===== config.mk =====
export PLATFORM = ihp-sg13g2
export DESIGN_NAME = window_minmax_tracker
export DESIGN_NICKNAME = d
export VERILOG_FILES = /design/src/rtl/window_minmax_tracker_pkg.sv /design/src/rtl/window_minmax_tracker_mag_compare.sv /design/src/rtl/window_minmax_tracker.sv
export SDC_FILE = /design/constraint.sdc
export NUM_CORES = 1
export LEC_CHECK = 0
export ABC_AREA = 1
export BUFFER_PORTS_ARGS = -buffer_cell sg13g2_buf_2
export CAP_MARGIN = 20
export CORE_UTILIZATION = 61
export CTS_CLUSTER_SIZE = 6
export DETAILED_ROUTE_END_ITERATION = 10
export GPL_ROUTABILITY_DRIVEN = 0
export PLACE_DENSITY = 0.95
export REMOVE_ABC_BUFFERS = 1
export SYNTH_ARGS = -nofsm -noshare
export SYNTH_HDL_FRONTEND = slang
export SYNTH_SLANG_ARGS = --single-unit

===== constraint.sdc =====
create_clock -name clk -period 1.7 [get_ports clk]
set_input_delay 0.17 -clock clk [delete_from_list [all_inputs] [get_ports clk]]
set_output_delay 0.17 -clock clk [all_outputs]
set_load 0.1 [all_outputs]

===== src/rtl/window_minmax_tracker_pkg.sv =====
// Shared definitions for window_minmax_tracker: FSM state encoding and default sizing.
package minmax_pkg;

  typedef enum logic [1:0] {
    FIRST = 2'd0,
    ACCUM = 2'd1,
    HOLD  = 2'd2
  } state_e;

  localparam int DEFAULT_WIDTH   = 8;
  localparam int DEFAULT_WIN_LEN = 8;
  localparam int DEFAULT_CNT_W   = 8;

endpackage


===== src/rtl/window_minmax_tracker_mag_compare.sv =====
// Combinational unsigned magnitude comparator reporting a>b, a<b and a==b.
module mag_compare #(
  parameter int WIDTH = 8
) (
  input  logic [WIDTH-1:0] a,
  input  logic [WIDTH-1:0] b,
  output logic             gt,
  output logic             lt,
  output logic             eq
);

  assign gt = (a > b);
  assign lt = (a < b);
  assign eq = (a == b);

endmodule


===== src/rtl/window_minmax_tracker.sv =====
// Tracks max/min/all-equal over fixed windows of WIN_LEN unsigned samples.
// Optional first-occurrence index outputs are enabled with macro MINMAX_INDEX_EN.
module window_minmax_tracker
  import minmax_pkg::*;
#(
  parameter int WIDTH   = DEFAULT_WIDTH,
  parameter int WIN_LEN = DEFAULT_WIN_LEN,
  parameter int CNT_W   = DEFAULT_CNT_W
) (
  input  logic             clk,
  input  logic             rst,
  input  logic             in_valid,
  output logic             in_ready,
  input  logic [WIDTH-1:0] in_data,
  output logic             out_valid,
  input  logic             out_ready,
  output logic [WIDTH-1:0] out_max,
  output logic [WIDTH-1:0] out_min,
  output logic             out_eq_all
`ifdef MINMAX_INDEX_EN
  ,
  output logic [CNT_W-1:0] out_max_idx,
  output logic [CNT_W-1:0] out_min_idx
`endif
);

  localparam logic [CNT_W-1:0] WIN_LEN_C = CNT_W'(WIN_LEN);
  localparam logic [CNT_W-1:0] ONE_C     = CNT_W'(1);

  state_e           state_q, state_d;
  logic [CNT_W-1:0] cnt_q, cnt_d;
  logic [WIDTH-1:0] max_q, max_d;
  logic [WIDTH-1:0] min_q, min_d;
  logic             in_ready_q, in_ready_d;
  logic             out_valid_q, out_valid_d;
`ifdef MINMAX_INDEX_EN
  logic [CNT_W-1:0] max_idx_q, max_idx_d;
  logic [CNT_W-1:0] min_idx_q, min_idx_d;
`endif

  logic accept;
  logic max_gt, max_lt, max_eq;
  logic min_gt, min_lt, min_eq;
  logic unused_cmp;

  mag_compare #(.WIDTH(WIDTH)) u_cmp_max (
    .a (in_data),
    .b (max_q),
    .gt(max_gt),
    .lt(max_lt),
    .eq(max_eq)
  );

  mag_compare #(.WIDTH(WIDTH)) u_cmp_min (
    .a (in_data),
    .b (min_q),
    .gt(min_gt),
    .lt(min_lt),
    .eq(min_eq)
  );

  // Only the strict outcomes matter: equal samples never move max or min.
  assign unused_cmp = max_lt ^ max_eq ^ min_gt ^ min_eq;
  assign accept     = in_valid && in_ready_q;

  always_comb begin
    state_d     = state_q;
    cnt_d       = cnt_q;
    max_d       = max_q;
    min_d       = min_q;
    in_ready_d  = in_ready_q;
    out_valid_d = out_valid_q;
`ifdef MINMAX_INDEX_EN
    max_idx_d   = max_idx_q;
    min_idx_d   = min_idx_q;
`endif
    case (state_q)
      FIRST: begin
        if (accept) begin
          max_d = in_data;
          min_d = in_data;
          cnt_d = ONE_C;
`ifdef MINMAX_INDEX_EN
          max_idx_d = '0;
          min_idx_d = '0;
`endif
          if (WIN_LEN_C == ONE_C) begin
            state_d     = HOLD;
            in_ready_d  = 1'b0;
            out_valid_d = 1'b1;
          end else begin
            state_d = ACCUM;
          end
        end
      end
      ACCUM: begin
        if (accept) begin
          if (max_gt) begin
            max_d = in_data;
`ifdef MINMAX_INDEX_EN
            max_idx_d = cnt_q;
`endif
          end
          if (min_lt) begin
            min_d = in_data;
`ifdef MINMAX_INDEX_EN
            min_idx_d = cnt_q;
`endif
          end
          cnt_d = cnt_q + ONE_C;
          if (cnt_d == WIN_LEN_C) begin
            state_d     = HOLD;
            in_ready_d  = 1'b0;
            out_valid_d = 1'b1;
          end
        end
      end
      HOLD: begin
        if (out_ready) begin
          state_d     = FIRST;
          cnt_d       = '0;
          in_ready_d  = 1'b1;
          out_valid_d = 1'b0;
        end
      end
      default: begin
        state_d     = FIRST;
        cnt_d       = '0;
        in_ready_d  = 1'b1;
        out_valid_d = 1'b0;
      end
    endcase
  end

  always_ff @(posedge clk) begin
    if (rst) begin
      state_q     <= FIRST;
      cnt_q       <= '0;
      max_q       <= '0;
      min_q       <= '0;
      in_ready_q  <= 1'b1;
      out_valid_q <= 1'b0;
`ifdef MINMAX_INDEX_EN
      max_idx_q   <= '0;
      min_idx_q   <= '0;
`endif
    end else begin
      state_q     <= state_d;
      cnt_q       <= cnt_d;
      max_q       <= max_d;
      min_q       <= min_d;
      in_ready_q  <= in_ready_d;
      out_valid_q <= out_valid_d;
`ifdef MINMAX_INDEX_EN
      max_idx_q   <= max_idx_d;
      min_idx_q   <= min_idx_d;
`endif
    end
  end

  assign in_ready   = in_ready_q;
  assign out_valid  = out_valid_q;
  assign out_max    = max_q;
  assign out_min    = min_q;
  assign out_eq_all = out_valid_q && (max_q == min_q);
`ifdef MINMAX_INDEX_EN
  assign out_max_idx = max_idx_q;
  assign out_min_idx = min_idx_q;
`endif

endmodule


===== ihp-sg13g2_excerpts/config.mk =====
# Excerpt of ihp-sg13g2/config.mk
# The design's config.mk overrides what is set with ?=.
export DONT_USE_CELLS += \
sg13g2_lgcp_1 \
sg13g2_sighold \
sg13g2_slgcp_1 \
sg13g2_dfrbp_2
export IO_PLACER_V ?= Metal2
export IO_PLACER_H ?= Metal3
export CORE_MARGIN ?= 17.5
export PLACE_DENSITY ?= 0.65
export MIN_ROUTING_LAYER    ?= Metal2
export MAX_ROUTING_LAYER    ?= Metal5

===== ihp-sg13g2_excerpts/tech.lef =====
# Excerpt of ihp-sg13g2/lef/sg13g2_tech.lef
LAYER Metal1
  TYPE ROUTING ;
  DIRECTION HORIZONTAL ;
  PITCH 0.42 ;
  WIDTH 0.16 ;
END Metal1
LAYER Metal2
  TYPE ROUTING ;
  DIRECTION VERTICAL ;
  PITCH 0.48 ;
  WIDTH 0.20 ;
END Metal2
LAYER Metal3
  TYPE ROUTING ;
  DIRECTION HORIZONTAL ;
  PITCH 0.42 ;
  WIDTH 0.20 ;
END Metal3
LAYER Metal4
  TYPE ROUTING ;
  DIRECTION VERTICAL ;
  PITCH 0.48 ;
  WIDTH 0.20 ;
END Metal4
LAYER Metal5
  TYPE ROUTING ;
  DIRECTION HORIZONTAL ;
  PITCH 0.42 ;
  WIDTH 0.20 ;
END Metal5
# Excerpt of ihp-sg13g2/lef/sg13g2_stdcell.lef
SITE CoreSite
  CLASS CORE ;
  SIZE 0.48 BY 3.78 ;
END CoreSite

===== ihp-sg13g2_excerpts/setRC.tcl =====
# Excerpt of ihp-sg13g2/setRC.tcl
# Resistance in kohm and capacitance in pF, per um of wire. Final timing uses extracted values instead.
set_layer_rc -layer Metal2 -resistance 2.53519E-03 -capacitance 1.69121E-04
set_layer_rc -layer Metal3 -resistance 1.54329E-03 -capacitance 1.82832E-04
set_layer_rc -layer Metal4 -resistance 6.31424E-04 -capacitance 1.66454E-04
set_layer_rc -layer Metal5 -resistance 6.84051E-04 -capacitance 8.57431E-05
set_wire_rc -signal -resistance 2.07259E-03 -capacitance 1.73072E-04
set_wire_rc -clock -resistance 2.48603E-03 -capacitance 1.44812E-04

===== ihp-sg13g2_excerpts/cells.lib =====
/* Parts of the Liberty data used for synthesis and timing (excerpt, values as in the source).
   Cells: for some kinds of gate, the type with the most instances after synthesis (run 1). Some
   cells of the worst setup path after synthesis (run 1) are included. Some of that path's arcs have
   their delay table, in full. Everything else is left out. */
/* ihp-sg13g2/lib/sg13g2_stdcell_typ_1p20V_25C.lib */
library (sg13g2_stdcell_typ_1p20V_25C) {
  delay_model : table_lookup;
  capacitive_load_unit (1,pf);
  leakage_power_unit : "1pW";
  time_unit : "1ns";
  voltage_unit : "1V";
  input_threshold_pct_fall : 50;
  input_threshold_pct_rise : 50;
  nom_temperature : 25;
  nom_voltage : 1.2;
  output_threshold_pct_fall : 50;
  output_threshold_pct_rise : 50;
  slew_lower_threshold_pct_fall : 20;
  slew_lower_threshold_pct_rise : 20;
  slew_upper_threshold_pct_fall : 80;
  slew_upper_threshold_pct_rise : 80;
  operating_conditions (sg13g2_stdcell_typ_1p20V_25C) {
    process : 1;
    temperature : 25;
    voltage : 1.2;
  }
  lu_table_template (TIMING_DELAY_7x7ds1) {
    variable_1 : input_net_transition;
    variable_2 : total_output_net_capacitance;
  }
  cell (sg13g2_a21oi_1) {
    area : 9.072;
    cell_leakage_power : 114.477;
    pin (Y) {
      direction : "output";
      function : "!((A1*A2)+B1)";
    }
    pin (A1) {
      direction : "input";
      capacitance : 0.00301392;
    }
    pin (A2) {
      direction : "input";
      capacitance : 0.00304949;
    }
    pin (B1) {
      direction : "input";
      capacitance : 0.00287829;
    }
  }
  cell (sg13g2_dfrbpq_1) {
    area : 48.9888;
    cell_leakage_power : 510.516;
    pin (Q) {
      direction : "output";
      function : "IQ";
      timing () {
        related_pin : "CLK";
        timing_sense : non_unate;
        timing_type : rising_edge;
        cell_rise (TIMING_DELAY_7x7ds1) {
          index_1 ("0.0186, 0.0966, 0.174, 0.3294, 0.6408, 1.263, 2.5074");
          index_2 ("0.001, 0.0234, 0.039, 0.0648, 0.108, 0.18, 0.3");
          values ( \
            "0.156312, 0.221556, 0.264872, 0.336742, 0.456284, 0.655461, 0.98727", \
            "0.193883, 0.259702, 0.303134, 0.374646, 0.494267, 0.693571, 1.02603", \
            "0.219552, 0.28525, 0.328671, 0.400172, 0.519756, 0.718981, 1.05283", \
            "0.258003, 0.323679, 0.367198, 0.438686, 0.558207, 0.75734, 1.0894", \
            "0.313349, 0.378983, 0.422406, 0.494019, 0.613563, 0.812697, 1.14462", \
            "0.389671, 0.455303, 0.498808, 0.570266, 0.689911, 0.889149, 1.22102", \
            "0.492522, 0.55849, 0.601935, 0.673454, 0.793027, 0.992345, 1.32417" \
          );
        }
      }
    }
    pin (CLK) {
      direction : "input";
      capacitance : 0.00276968;
    }
    pin (D) {
      direction : "input";
      capacitance : 0.00141962;
    }
    pin (RESET_B) {
      direction : "input";
      capacitance : 0.00508666;
    }
    ff (IQ,IQN) {
      clear : "RESET_B'";
      clocked_on : "CLK";
      next_state : "D";
    }
  }
  cell (sg13g2_inv_1) {
    area : 5.4432;
    cell_leakage_power : 63.0032;
    pin (Y) {
      direction : "output";
      function : "!(A)";
    }
    pin (A) {
      direction : "input";
      capacitance : 0.00286745;
    }
  }
  cell (sg13g2_nand2_1) {
    area : 7.2576;
    cell_leakage_power : 81.2456;
    pin (Y) {
      direction : "output";
      function : "!(A*B)";
    }
    pin (A) {
      direction : "input";
      capacitance : 0.00288593;
    }
    pin (B) {
      direction : "input";
      capacitance : 0.00297812;
    }
  }
  cell (sg13g2_nand4_1) {
    area : 10.8864;
    pin (Y) {
      direction : "output";
      function : "!(A*B*C*D)";
      timing () {
        related_pin : "B";
        timing_sense : negative_unate;
        timing_type : combinational;
        cell_fall (TIMING_DELAY_7x7ds1) {
          index_1 ("0.0186, 0.0966, 0.174, 0.3294, 0.6408, 1.263, 2.5074");
          index_2 ("0.001, 0.0234, 0.039, 0.0648, 0.108, 0.18, 0.3");
          values ( \
            "0.0712232, 0.249198, 0.371532, 0.573904, 0.912287, 1.4768, 2.41725", \
            "0.0971045, 0.281225, 0.404159, 0.607289, 0.945852, 1.51009, 2.45048", \
            "0.115536, 0.311595, 0.435433, 0.638403, 0.97753, 1.54208, 2.48256", \
            "0.142168, 0.366828, 0.495835, 0.701153, 1.0408, 1.60588, 2.54714", \
            "0.179651, 0.458491, 0.602686, 0.821321, 1.16821, 1.73442, 2.67545", \
            "0.235331, 0.597597, 0.774187, 1.02576, 1.4034, 1.98936, 2.93715", \
            "0.322433, 0.80121, 1.02814, 1.34115, 1.78887, 2.44142, 3.4374" \
          );
        }
      }
    }
    pin (A) {
      direction : "input";
      capacitance : 0.00287103;
    }
    pin (B) {
      direction : "input";
      capacitance : 0.00301034;
    }
    pin (C) {
      direction : "input";
      capacitance : 0.00302907;
    }
    pin (D) {
      direction : "input";
      capacitance : 0.00299934;
    }
  }
  cell (sg13g2_nor2_1) {
    area : 7.2576;
    cell_leakage_power : 82.9235;
    pin (Y) {
      direction : "output";
      function : "!(A+B)";
    }
    pin (A) {
      direction : "input";
      capacitance : 0.00304068;
    }
    pin (B) {
      direction : "input";
      capacitance : 0.00291906;
    }
  }
}

==> Word-level counts from Yosys, hierarchy flattened <==
Cells that the tools add are included.
{ "totals": {"regBits": 28, "inputBits": 12, "elab_cells": 53} }
{ "op_classes": {"addsub": 1, "magnitude_cmp": 2, "n_eq_ne": 10, "mux": 24, "bitwise_logic": 1, "reduce_logical": 9} }
{ "ops": {"columns": ["cell", "count"], "rows": [
  ["$mux W8", 8],
  ["$pmux W8 S2", 2],
  ["$pmux W8 S3", 1],
  ["$reduce_and A4 Y1", 4],
  ["$ne A2 B2 Y1 const B", 6],
  ["$add A8 B1 Y8 const B", 1],
  ["$eq A8 B4 Y1 const B", 1],
  ["$eq A8 B8 Y1", 1],
  ["$gt A8 B8 Y1", 1],
  ["$lt A8 B8 Y1", 1],
  ["$mux W2", 4],
  ["$mux W1", 6],
  ["$pmux W1 S3", 2],
  ["$pmux W2 S3", 1],
  ["$reduce_and A3 Y1", 1],
  ["$eq A2 B1 Y1 const B", 1],
  ["$eq A2 B2 Y1 const B", 1],
  ["$logic_and A1 B1 Y1", 2],
  ["$logic_not A2 Y1", 1],
  ["$reduce_bool A2 Y1", 1],
  ["$not A1 Y1", 1]
]} }

==> Longest topological paths before layout <==
Gate-level depths: netlist (run 1).
{ "logic_depth": {"word_depth": 5, "depth_mapped": 14, "depth_no_buf": 14} }

==> Cells and area by module <==
A second synthesis (run 1) with hierarchy kept.
{ "hier_totals": {"hier_cells": 267, "hier_area_um2": 3427.4} }
{ "modules_own_cells": {"columns": ["module", "instances", "cells_per_inst", "area_each_um2", "seq_area_each_um2"], "rows": [
  ["window_minmax_tracker", 1, 167, 2581.9, 1371.7],
  ["mag_compare", 2, 50, 422.8, 0.0]
]} }

==> Least setup slack after synthesis (run 1) <==
No wires, ideal clock.
{ "synth_timing": {"kind": "register to output", "start": "register max_q[1] (netlist: out_max[1])", "end": "output port out_eq_all", "t_arrival_ps": 2103, "t_required_ps": 1530, "path_slack_ps": -573, "path_stages_with_launch": 5, "cell_sequence": "dfrbpq_1 -> inv_1 -> a22oi_1 -> nand4_1 -> nor4_1"} }
{ "synth_via": {"elab_chain_len": 2} }
{ "synth_lines": {"columns": ["element", "line", "rtl"], "rows": [
  ["from (decl)", "window_minmax_tracker.sv:32", "logic [WIDTH-1:0] max_q, max_d;"],
  ["from (signal assigned)", "window_minmax_tracker.sv:150", "max_q <= max_d;"],
  ["$eq A8 B8 Y1", "window_minmax_tracker.sv:165", "assign out_eq_all = out_valid_q && (max_q == min_q);"],
  ["$logic_and A1 B1 Y1", "window_minmax_tracker.sv:165", null],
  ["to (decl)", "window_minmax_tracker.sv:19", "output logic out_eq_all"]
]} }
No other way between the ends.

==> Worst setup path after layout (run 1) <==
{ "layout_timing": {"start": "register max_q[4] (netlist: out_max[4])", "end": "output port out_eq_all"} }
The elaborated chain is that of the path after synthesis.

==> The excerpt's cells in the synthesized netlist (run 1) <==
{ "synth_cells_by_type": {"columns": ["cell", "count", "total_area_um2"], "rows": [
  ["nand2_1", 64, 464.5],
  ["dfrbpq_1", 28, 1371.7],
  ["inv_1", 28, 152.4],
  ["nor2_1", 17, 123.4],
  ["a21oi_1", 15, 136.1],
  ["nand4_1", 2, 21.8],
  ["types not in the excerpt (21)", 93, 919.5],
  ["total", 247, 3189.3]
]} }

==> Cell delays on the worst setup path before layout (run 1) <==
No wires, ideal clock.
{ "synth_path_start": {"kind": "register to output", "launch_clock_arrival_ns": 0.0000} }
{ "synth_path_arcs": {"columns": ["cell", "arc", "edges", "input_slew_ns", "output_load_pF", "cell_delay_ns"], "rows": [
  ["dfrbpq_1", "CLK to Q", "rise to rise", 0.0000, 0.1061, 0.4419],
  ["inv_1", "A to Y", "rise to fall", 0.4345, 0.0120, 0.1477],
  ["a22oi_1", "A1 to Y", "fall to rise", 0.1132, 0.0031, 0.0987],
  ["nand4_1", "B to Y", "rise to fall", 0.1176, 0.0030, 0.1185],
  ["nor4_1", "C to Y", "fall to rise", 0.1129, 0.1000, 1.2965]
]} }
{ "synth_capture": {"t_arrival_ns": 2.1033, "t_required_ns": 1.5300, "path_slack_ns": -0.5733} }

==> metrics.md, run 1 <==
| Metric | Value |
|---|---|
| Outcome | `finished, final reports clean` |
| Final setup vio count | `0` |
| Slew @ Worst Pin | `0.222 ns` |
| Area of the multi-input gates | `1560 um2` |
| Commonest cells post-synth | `nand2_1, dfrbpq_1, inv_1` |
| CTS resizes | `0` |
| Largest net degree at the start of global routing | `9` |
| HP Class | `in2reg` |
| Max Cap Viol | `0` |
| DRC | `0` |
| Post-layout util | `75.8%` |
| 1st-iter DRT viols | `146` |
| RSZ-0062 raised after global routing | `false` |
| Die H | `107 um` |
| Initial DRT Pass Iterations | `4` |
| Worst hold start | `rst` |
| Max Freq | `749 MHz` |
| Reg-to-reg endpoint | `out_max[5]` |
| Combinational Power Share | `39.6%` |
| Storage element area | `1370 um2` |
| Worst setup EP type | `primary output` |
| Dpl cells | `305` |
| # nets final | `324` |
| Leakage | `91.7 nW` |
| Cells after Synth | `247` |
| Clk root buf | `buf_4` |
| Most frequent cell after synthesis | `nand2_1` |
| Hold path endpoint | `out_valid` |
| Share of cells above drive strength 1 | `15.8%` |
| Worst Path Required | `1.53 ns` |
| Reg2reg path depth | `12` |
| I/O pin count | `31` |
| WL Metal2 | `3.03 mm` |
| Post-synth top flop | `dfrbpq_1` |
| Post-DRT Antenna Nets | `0` |
| Crit path DAT | `1.16 ns` |
| Reg-to-reg slack, setup | `0.37 ns` |
| Routed WL | `6.08 mm` |
| Skew-Pair Late Insertion Delay | `0.19 ns` |
| WL Metal4 | `564 um` |
| Pwr Density | `617 nW/um2` |
| Total GRT Usage | `7.86%` |
| Sequential fraction of the synthesis area | `43.0%` |
| Fin crit share | `78.5%` |
| Fin crit period | `1.33 ns` |
| Yosys Warn Count | `1` |
| Antenna Cells | `0` |
| Fillers | `230` |
| Area contributors post-synth | `dfrbpq_1, nand2_1, nand3_1` |
| Initial antenna violation count | `0` |
| Post-Syn Area | `3190 um2` |
| Clk pwr share | `10.7%` |
| Clock Pin Slew Worst Setup and Hold Paths | `0.05 ns` |
| Die ar. | `11,500 um2` |
| Final Hold Viols | `0` |
| Total gr overflow | `0` |
| Sw power | `0.871 mW` |
| Synthesis-to-finish area growth | `16.4%` |
| DR vias | `1,791` |
| Fin cells | `310` |
| P_int | `1.42 mW` |
| # Post-CTS Setup Buffers | `0` |
| Vias per cell | `5.78` |
| CTS tree | `built` |
| CTS hold repair buffers | `0` |
| Die W | `107 um` |
| Total CTS buffers | `5` |
| Crit start category | `flip-flop` |
| Maximum clock path buffer count | `2` |
| Dpl hpwl | `4.78 mm` |
| Final Max Tran Viols | `0` |
| # port buffers | `30` |
| Leading area contributor after synthesis | `dfrbpq_1` |
| Clk sink count | `28` |
| Core region area | `4900 um2` |
| Initial Utilization | `65.1%` |
| Clock Skews | `0.00347 ns` |
| Yosys cell types | `27` |
| Max-fanout violation count | `0` |
| Vias in the first global route | `1,692` |
| Sw Ratio | `38.1%` |
| Avg Cell Area, Syn | `12.9 um2` |
| Hold Path Depth | `2` |
| Worst Path Max Fanout | `4` |
| Yosys top cell area share | `43.0%` |
| WL/cell | `19.6 um` |
| CTS H-tree depth | `2` |
| Type of the worst setup path | `reg2out` |
| Launch point of the worst reg-to-reg path | `out_max[4]` |
| First-pass GRT wire length | `10.1 mm` |
| VDD IR-drop max | `6.14 mV` |
| Metal3 WL post-DR | `2.46 mm` |
| Seq pwr share | `49.7%` |
| Rel. slew slack | `91.2%` |
| Well tap count | `0` |
| Yosys reg bits | `28` |
| Site row count | `18` |
==> kinds of logic after synthesis <==
group | synth area share [%]
flip-flops | 43.0
buffers and inverters | 7.85
other | 0.228
XOR/XNOR | 0.910
AO/OA/AOI/OAI | 11.3
AND/OR/NAND/NOR | 36.8
==> power groups by stage <==
| stage | clock network, mW | registers (mW) | logic (mW) |
|---|---|---|---|
| after detailed placement | 0 | 1.15 | 0.897 |
| after global routing | 0.277 | 1.15 | 0.982 |
| final | 0.245 | 1.14 | 0.907 |
| after CTS | 0.252 | 1.14 | 0.903 |
| after floorplan | 0 | 1.44 | 0.396 |
| after global placement | 0 | 1.15 | 0.881 |
==> sequential cells by signal, summed over array words and instances (netlist names) <==
| name | flops |
|---|---|
| cnt_q | 8 |
| in_ready | 1 |
| out_max | 8 |
| out_min | 8 |
| out_valid | 1 |
| state_q | 2 |
==> cell type report <==
cell class                 instances  area share, %
sequential                        28           37.0
inverter                          32           5.08
timing repair buffer              36           8.50
tie                               28           5.47
clock buffer                       5           1.96
multi-input combinational        181           42.0
==> how the worst max path moves through the flow <==
stage | from | to | cells after the start | slack (ns)
after floorplan | out_max[1] | out_eq_all | 4 | -0.57
after global placement | in_data[0] | out_min[1] | 15 | 0.41
after detailed placement | in_data[6] | out_max[5] | 12 | 0.39
after CTS | out_max[7] | out_eq_all | 5 | 0.36
after global routing | out_max[7] | out_eq_all | 5 | 0.23
final | out_max[4] | out_eq_all | 5 | 0.37
==> routing by layer <==
layer / track usage [%] / vias up / part of all wire (%)
Metal4: 0.341 / 2 / 9.3
Metal3: 10.8 / 99 / 41
Metal2: 21.7 / 766 / 50
Metal5: 0 / - / 0.31
Metal1: - / 924 / -
==> critical path, cell delays in order (launching register included) <==
cell,delay [ns]
dfrbpq_1,0.22
inv_1,0.10
a22oi_1,0.09
nand4_1,0.12
nor4_1,0.18
buf_2,0.26
==> cells in the final DEF (no fill, tap or decap) <==
master / instances
nand2_1: 64
nand2b_2: 1
buf_2: 30
xor2_1: 1
and2_1: 1
and3_1: 1
nand3_1: 24
nor2b_1: 14
nor2_2: 3
buf_4: 5
buf_1: 6
nor2_1: 17
nor3_1: 8
nand4_1: 2
dfrbpq_1: 28
a21oi_1: 15
xnor2_1: 1
a22oi_1: 11
tiehi: 28
inv_1: 28
o21ai_1: 10
a21o_1: 1
nor4_1: 1
nand2_2: 6
inv_2: 2
inv_4: 2
==> stage by stage <==
stage	area, um2	power [mW]	worst slack (ns)	hold WS, ns	TNS [ns]
floorplan	3320	1.84	-0.573	0.223	-0.573
detailed placement	3640	2.05	0.387	0.292	0
global placement	3640	2.03	0.411	0.293	0
CTS	3710	2.29	0.355	0.122	0
finish	3710	2.29	0.366	0.131	0
global route	3710	2.41	0.231	0.126	0
Power figures use the tool's default switching activity.
==> run 2: changes to the inputs <==
--- a/config.mk
+++ b/config.mk
@@ -5,14 +5,14 @@
 export SDC_FILE = /design/constraint.sdc
 export NUM_CORES = 1
 export LEC_CHECK = 0
-export ABC_AREA = 1
+export ABC_AREA = 0
 export BUFFER_PORTS_ARGS = -buffer_cell sg13g2_buf_2
 export CAP_MARGIN = 20
-export CORE_UTILIZATION = 61
+export CORE_UTILIZATION = 57
 export CTS_CLUSTER_SIZE = 6
 export DETAILED_ROUTE_END_ITERATION = 10
 export GPL_ROUTABILITY_DRIVEN = 0
-export PLACE_DENSITY = 0.95
+export PLACE_DENSITY = 0.91
 export REMOVE_ABC_BUFFERS = 1
 export SYNTH_ARGS = -nofsm -noshare
 export SYNTH_HDL_FRONTEND = slang
==> constraint.sdc (replaced) <==
create_clock -name clk -period 1.35 [get_ports clk]
set_input_delay 0.135 -clock clk [delete_from_list [all_inputs] [get_ports clk]]
set_output_delay 0.135 -clock clk [all_outputs]
set_load 0.1 [all_outputs]
==> run 2 against run 1 <==
  * Largest cell class unchanged
  * Clock power up 21%
  * Clock skew about the same
  * Sequential cell count unchanged
  * Highest routed layer is now Metal4
  * Wire length down 3.4%
  * Utilization down 4.0 points
  * Synthesized area up 2.0%
  * Worst setup slack worse by 0.28 ns
  * Synthesized cell count down 11%
  * Cell area up 4.0%
==> metrics.md, run 2 <==
| Metric | Value |
|---|---|
| Final Max Tran Viols | `0` |
| Die ar. | `12,200 um2` |
| Leading area contributor after synthesis | `dfrbpq_1` |
| Largest net degree at the start of global routing | `9` |
| Final instance area | `3860 um2` |
| Pre-CTS setup slack | `0.105 ns` |
| WL Metal4 | `178 um` |
| Post-synth top flop | `dfrbpq_1` |
| Most common cell after layout, fill and taps aside | `buf_2` |
| Max Cap Viol | `0` |
| Compound-gate portion of the synthesized area | `16.7%` |
| Max Freq | `788 MHz` |
| Total GRT Usage | `6.99%` |
| Setup ws final | `0.0815 ns` |
| # port buffers | `30` |
| Worst Path Required | `1.43 ns` |
| Skew-Pair Late Insertion Delay | `0.19 ns` |
| Avg Cell Area, Syn | `14.9 um2` |
| Synthesis-to-finish area growth | `18.6%` |
| Pwr Density | `477 nW/um2` |
| Yosys cell types | `28` |
| Max-fanout violation count | `0` |
| Initial DRT Pass Iterations | `4` |
| Clock Pin Slew Worst Setup and Hold Paths | `0.05 ns` |
| CTS resizes | `0` |
| Dpl hpwl | `4.80 mm` |
| RSZ-0062 raised after global routing | `false` |
| # Post-CTS Setup Buffers | `0` |
| Die W | `111 um` |
| CTS H-tree depth | `2` |
| Clk root buf | `buf_4` |
| Critical path buffer and inverter count | `1` |
| Worst setup EP type | `flip-flop` |
| Post-DRT Antenna Nets | `0` |
| # nets final | `303` |
| Worst path max stage delay | `0.21 ns` |
| Mux contribution to synthesized area | `5.02%` |
| Rel. slew slack | `89.8%` |
| Vias in the first global route | `1,687` |
| Hold Slack | `0.153 ns` |
| Most frequent cells in the layout | `buf_2, tiehi, dfrbpq_1` |
| Crit path DAT | `1.35 ns` |
| Fin crit period | `1.27 ns` |
| Initial Utilization | `60.5%` |
| CTS hold repair buffers | `0` |
| Largest family of logic cells by synthesized area | `simple AND/OR/NAND/NOR gates` |
| DRC | `0` |
| Cell family with most CP delay | `simple AND/OR/NAND/NOR gates` |
| DR vias | `1,684` |
| Die H | `111 um` |
| Yosys top cell area share | `42.1%` |
| Total CTS buffers | `5` |
| Storage element area | `1370 um2` |
| Type of the worst setup path | `reg2reg` |
| Well tap count | `0` |
| Post-layout util | `71.8%` |
| WL/cell | `20.3 um` |
| Share of cells above drive strength 1 | `14.9%` |
| Antenna Cells | `0` |
| CTS tree | `built` |
| Simple-gate share of the synthesized area | `24.4%` |
| VDD IR-drop max | `5.80 mV` |
| Post-DP Area | `3770 um2` |
| Yosys Warn Count | `1` |
| Outcome | `finished, final reports clean` |
| Area contributors post-synth | `dfrbpq_1, a21oi_1, o21ai_1` |
| Post-Syn Area | `3260 um2` |
| HP Class | `in2reg` |
| First-pass GRT wire length | `9.67 mm` |
| I/O pin count | `31` |
| Cells after Synth | `219` |
| Metal3 WL post-DR | `2.61 mm` |
| Clk sink count | `28` |
| Commonest cells post-synth | `dfrbpq_1, a21oi_1, o21ai_1` |
| Slowest-stage cell, CP | `dfrbpq_1` |
| Clock Skews | `0.00343 ns` |
| Yosys reg bits | `28` |
| Core region area | `5380 um2` |
| Leakage | `109 nW` |
| Routed WL | `5.87 mm` |
| Sequential fraction of the synthesis area | `42.1%` |
| Worst Path Max Fanout | `8` |
| Fin crit share | `94.0%` |
| Total gr overflow | `0` |
| Final setup vio count | `0` |
| Site row count | `19` |
| 1st-iter DRT viols | `123` |
| Most frequent cell after synthesis | `dfrbpq_1` |
| Worst-path cell chain | `xnor2_1 > nand4_1 > nor4_2 > a21oi_1 > o21ai_1 > buf_4 > mux2_1` |
| Crit start category | `flip-flop` |
| Slew @ Worst Pin | `0.256 ns` |
| Initial antenna violation count | `0` |
| Fillers | `285` |
| Xor/xnor share of the synthesized area | `6.69%` |
| Maximum clock path buffer count | `2` |
| Vias per cell | `5.83` |
| WL Metal2 | `3.08 mm` |
| Final Hold Viols | `0` |
| Area of the multi-input gates | `1730 um2` |
-- run 2: cell types whose count changed after synthesis, moves of 6 or more --
cell	previous run	this run
nand2_1	64	5
nand2b_1	0	12
nand3_1	24	11
o21ai_1	10	23
xnor2_1	1	11
mux2_1	0	9
inv_1	28	16
a21oi_1	15	24
nand2_2	6	0
-- run 2: layout make-up --
class,count,area share [%]
inverters,16,2.26
multi-input cells,167,44.7
flip-flops and latches,28,35.6
clock buffers,5,1.88
tie cells,28,5.27
repair buffers,45,10.3
-- run 2: path summary, 6_finish.rpt --
check	slack (ns)	depth (start not counted)	endpoint	from
worst max-delay path	0.08	7	out_max[7]	out_max[4]
worst min-delay path	0.15	3	out_min[2]	in_data[2]
worst max register to register	0.08	7	out_max[7]	out_max[4]
worst min register to register	0.32	2	cnt_q[7]	cnt_q[7]
-- run 2: worst reg2reg max path, stage by stage, from the launching register on --
cell	delay (ns)
dfrbpq_1	0.21
xnor2_1	0.11
nand4_1	0.19
nor4_2	0.18
a21oi_1	0.10
o21ai_1	0.06
buf_4	0.15
mux2_1	0.17
-- run 2: cells by family (layout without fill, tap and decap cells) --
group,after synthesis,count (layout)
buf+inv,23,66
xor+xnor,15,15
flops,28,28
mux,9,9
simple gates,86,86
other cells,1,28
compound gates,57,57
-- run 2: metrics by stage --
step                instances  total power, mW  setup TNS (ns)
floorplan                 239             1.46           -3.02
global placement          284             1.54               0
detailed placement        284             1.55               0
CTS                       289             1.85               0
global route              289             1.91               0
finish                    289             1.84               0
-- run 2: where the power goes --
group / internal, mW / switching [mW]
Sequential: 1.16 / 0.0313
Clock: 0.137 / 0.159
Combinational: 0.115 / 0.237
Total: 1.41 / 0.428
-- run 2: metal layers --
metal / GRT usage (%) / part of all wire [%]
Metal2: 18.5 / 52
Metal3: 10.5 / 45
Metal4: 0 / 3.0
Metal5: 0 / 0
==> run 3: changes to the inputs <==
==> constraint.sdc (replaced) <==
create_clock -name clk -period 1.2 [get_ports clk]
set_input_delay 0.12 -clock clk [delete_from_list [all_inputs] [get_ports clk]]
set_output_delay 0.12 -clock clk [all_outputs]
set_load 0.1 [all_outputs]
==> run 3 against run 2 <==
  * The run now ends with setup timing unresolved
  * Register-to-register slack got worse by 0.12 ns
  * Cell area up 4.6%
  * Clock skew is 0.0016 ns higher
  * Critical path depth grew 1
  * Utilization grew 3.3 points
  * Worst hold slack got worse by 0.0084 ns
==> metrics.md, run 3 (synthesized netlist as in run 2, its figures left out) <==
| Metric | Value |
|---|---|
| DRC | `0` |
| Area of the multi-input gates | `1750 um2` |
| Die W | `111 um` |
| CTS H-tree depth | `2` |
| Initial antenna violation count | `0` |
| Sw Ratio | `23.6%` |
| Die H | `111 um` |
| Final setup vio count | `8` |
| Clock Pin Slew Worst Setup and Hold Paths | `0.05 ns` |
| HP Class | `in2reg` |
| Outcome | `finished with violations` |
| Seq pwr share | `63.5%` |
| Total GRT Usage | `7.57%` |
| Antenna Cells | `0` |
| Total CTS buffers | `5` |
| Core region area | `5380 um2` |
| Setup ws final | `-0.0413 ns` |
| Fin crit period | `1.24 ns` |
| Routed WL | `6.47 mm` |
| Metal2 Use GR | `19.9%` |
| Slew @ Worst Pin | `0.219 ns` |
| Vias in the first global route | `1,754` |
| Share of cells above drive strength 1 | `18.8%` |
| RSZ-0062 raised after global routing | `true` |
| Most frequent cells in the layout | `buf_2, tiehi, o21ai_1, a21oi_1, dfrbpq_1` |
| I/O pin count | `31` |
| Gr busiest metal | `Metal2` |
| Initial DRT Pass Iterations | `4` |
| VDD IR-drop max | `10.1 mV` |
| Storage element area | `1380 um2` |
| Clk pwr share | `16.0%` |
| CTS tree | `built` |
| CTS hold repair buffers | `0` |
| Pre-CTS setup slack | `-0.0479 ns` |
| Clock Skews | `0.00499 ns` |
| 1st-iter DRT viols | `149` |
| DR vias | `1,761` |
| Final Max Tran Viols | `0` |
| Fin crit share | `103%` |
| Post-DRT Antenna Nets | `0` |
| # nets final | `317` |
| Pwr Density | `522 nW/um2` |
| Max-fanout violation count | `0` |
| Crit start category | `flip-flop` |
| Final Hold Viols | `0` |
| Initial Utilization | `60.5%` |
| Type of the worst setup path | `reg2reg` |
| Combinational Power Share | `20.5%` |
| # port buffers | `30` |
| Setup TNS | `-0.253 ns` |
| Max Freq | `806 MHz` |
| Maximum clock path buffer count | `2` |
| Synthesis-to-finish area growth | `24.0%` |
| Worst setup EP type | `flip-flop` |
| Die ar. | `12,200 um2` |
| Vias per cell | `5.81` |
| Post-layout util | `75.1%` |
| Sw power | `0.497 mW` |
| WL/cell | `21.3 um` |
| Total gr overflow | `0` |
| Failing checks | `setup timing` |
| Well tap count | `0` |
| Worst Path Max Fanout | `5` |
| Largest net degree at the start of global routing | `9` |
| Metal3 GRT Util | `11.5%` |
| Dpl hpwl | `5.14 mm` |
| Fillers | `249` |
| Skew-Pair Late Insertion Delay | `0.19 ns` |
| Metal4 Track Usage GR | `0%` |
| Worst Path Required | `1.28 ns` |
| First-pass GRT wire length | `10.5 mm` |
| Rel. slew slack | `91.3%` |
| Site row count | `19` |
| Most common cell after layout, fill and taps aside | `buf_2` |
| Max Cap Viol | `0` |
| Clk root buf | `buf_4` |
| P_int | `1.61 mW` |
| Crit path DAT | `1.32 ns` |
| Leakage | `108 nW` |
| Clk sink count | `28` |
-- run 3: cell types whose count changed in the layout (fill, tap and decap cells not counted), moves of 2 or more --
cell	previous run	this run
dfrbpq_1	27	23
dfrbpq_2	1	5
buf_8	0	3
buf_1	12	20
buf_4	7	5
buf_2	31	36
-- run 3: path summary, 6_finish.rpt --
kind | from | endpoint | slack, ns | cells after the start
worst max-delay path | out_max[5] | out_max[1] | -0.04 | 8
worst max register to register | out_max[5] | out_max[1] | -0.04 | 8
worst min register to register | state_q[1] | state_q[0] | 0.30 | 1
worst min-delay path | in_data[2] | out_min[2] | 0.14 | 3
-- run 3: timing repair --
action | in CTS | in global routing
resized for setup | 9 | 8
setup endpoints to repair | 9 | 17
gates cloned | 0 | 0
setup buffers | 1 | 1
pin swaps | 6 | 5
-- run 3: per-layer routing --
metal / vias to the layer above / share of wire (%) / routed length, um
Metal4: 3 / 4.4 / 282
Metal5: - / 0.56 / 36
Metal3: 68 / 42 / 2720
Metal1: 919 / - / -
Metal2: 771 / 53 / 3430
-- run 3: layout make-up --
type                    count  share of cell area (%)
repair buffers             59                    13.4
multi-input cells         167                    43.4
tie cells                  28                    5.03
flip-flops and latches     28                    34.2
clock buffers               5                    1.80
inverters                  16                    2.16
-- run 3: power groups by stage --
stage | combinational [mW] | clock, mW | sequential [mW]
after global routing | 0.466 | 0.373 | 1.34
after CTS | 0.416 | 0.347 | 1.34
final | 0.433 | 0.337 | 1.34
after floorplan | 0.165 | 0 | 1.47
after global placement | 0.397 | 0 | 1.35
after detailed placement | 0.406 | 0 | 1.35
-- run 3: metrics by stage --
step / hold WS [ns] / std cells / cell area, um2 / power (mW)
floorplan: 0.173 / 239 / 3380 / 1.64
global placement: 0.291 / 296 / 3860 / 1.75
detailed placement: 0.292 / 296 / 3860 / 1.76
CTS: 0.139 / 302 / 3990 / 2.10
global route: 0.145 / 303 / 4040 / 2.18
finish: 0.144 / 303 / 4040 / 2.11
-- run 3: worst max-delay path: stages (launching register included) --
cell and delay (ns):
dfrbpq_2 0.20, buf_2 0.09, nand2b_1 0.08, a21oi_2 0.10, a22oi_1 0.06, a21o_1 0.14, o21ai_1 0.11, buf_2 0.15
mux2_1 0.18
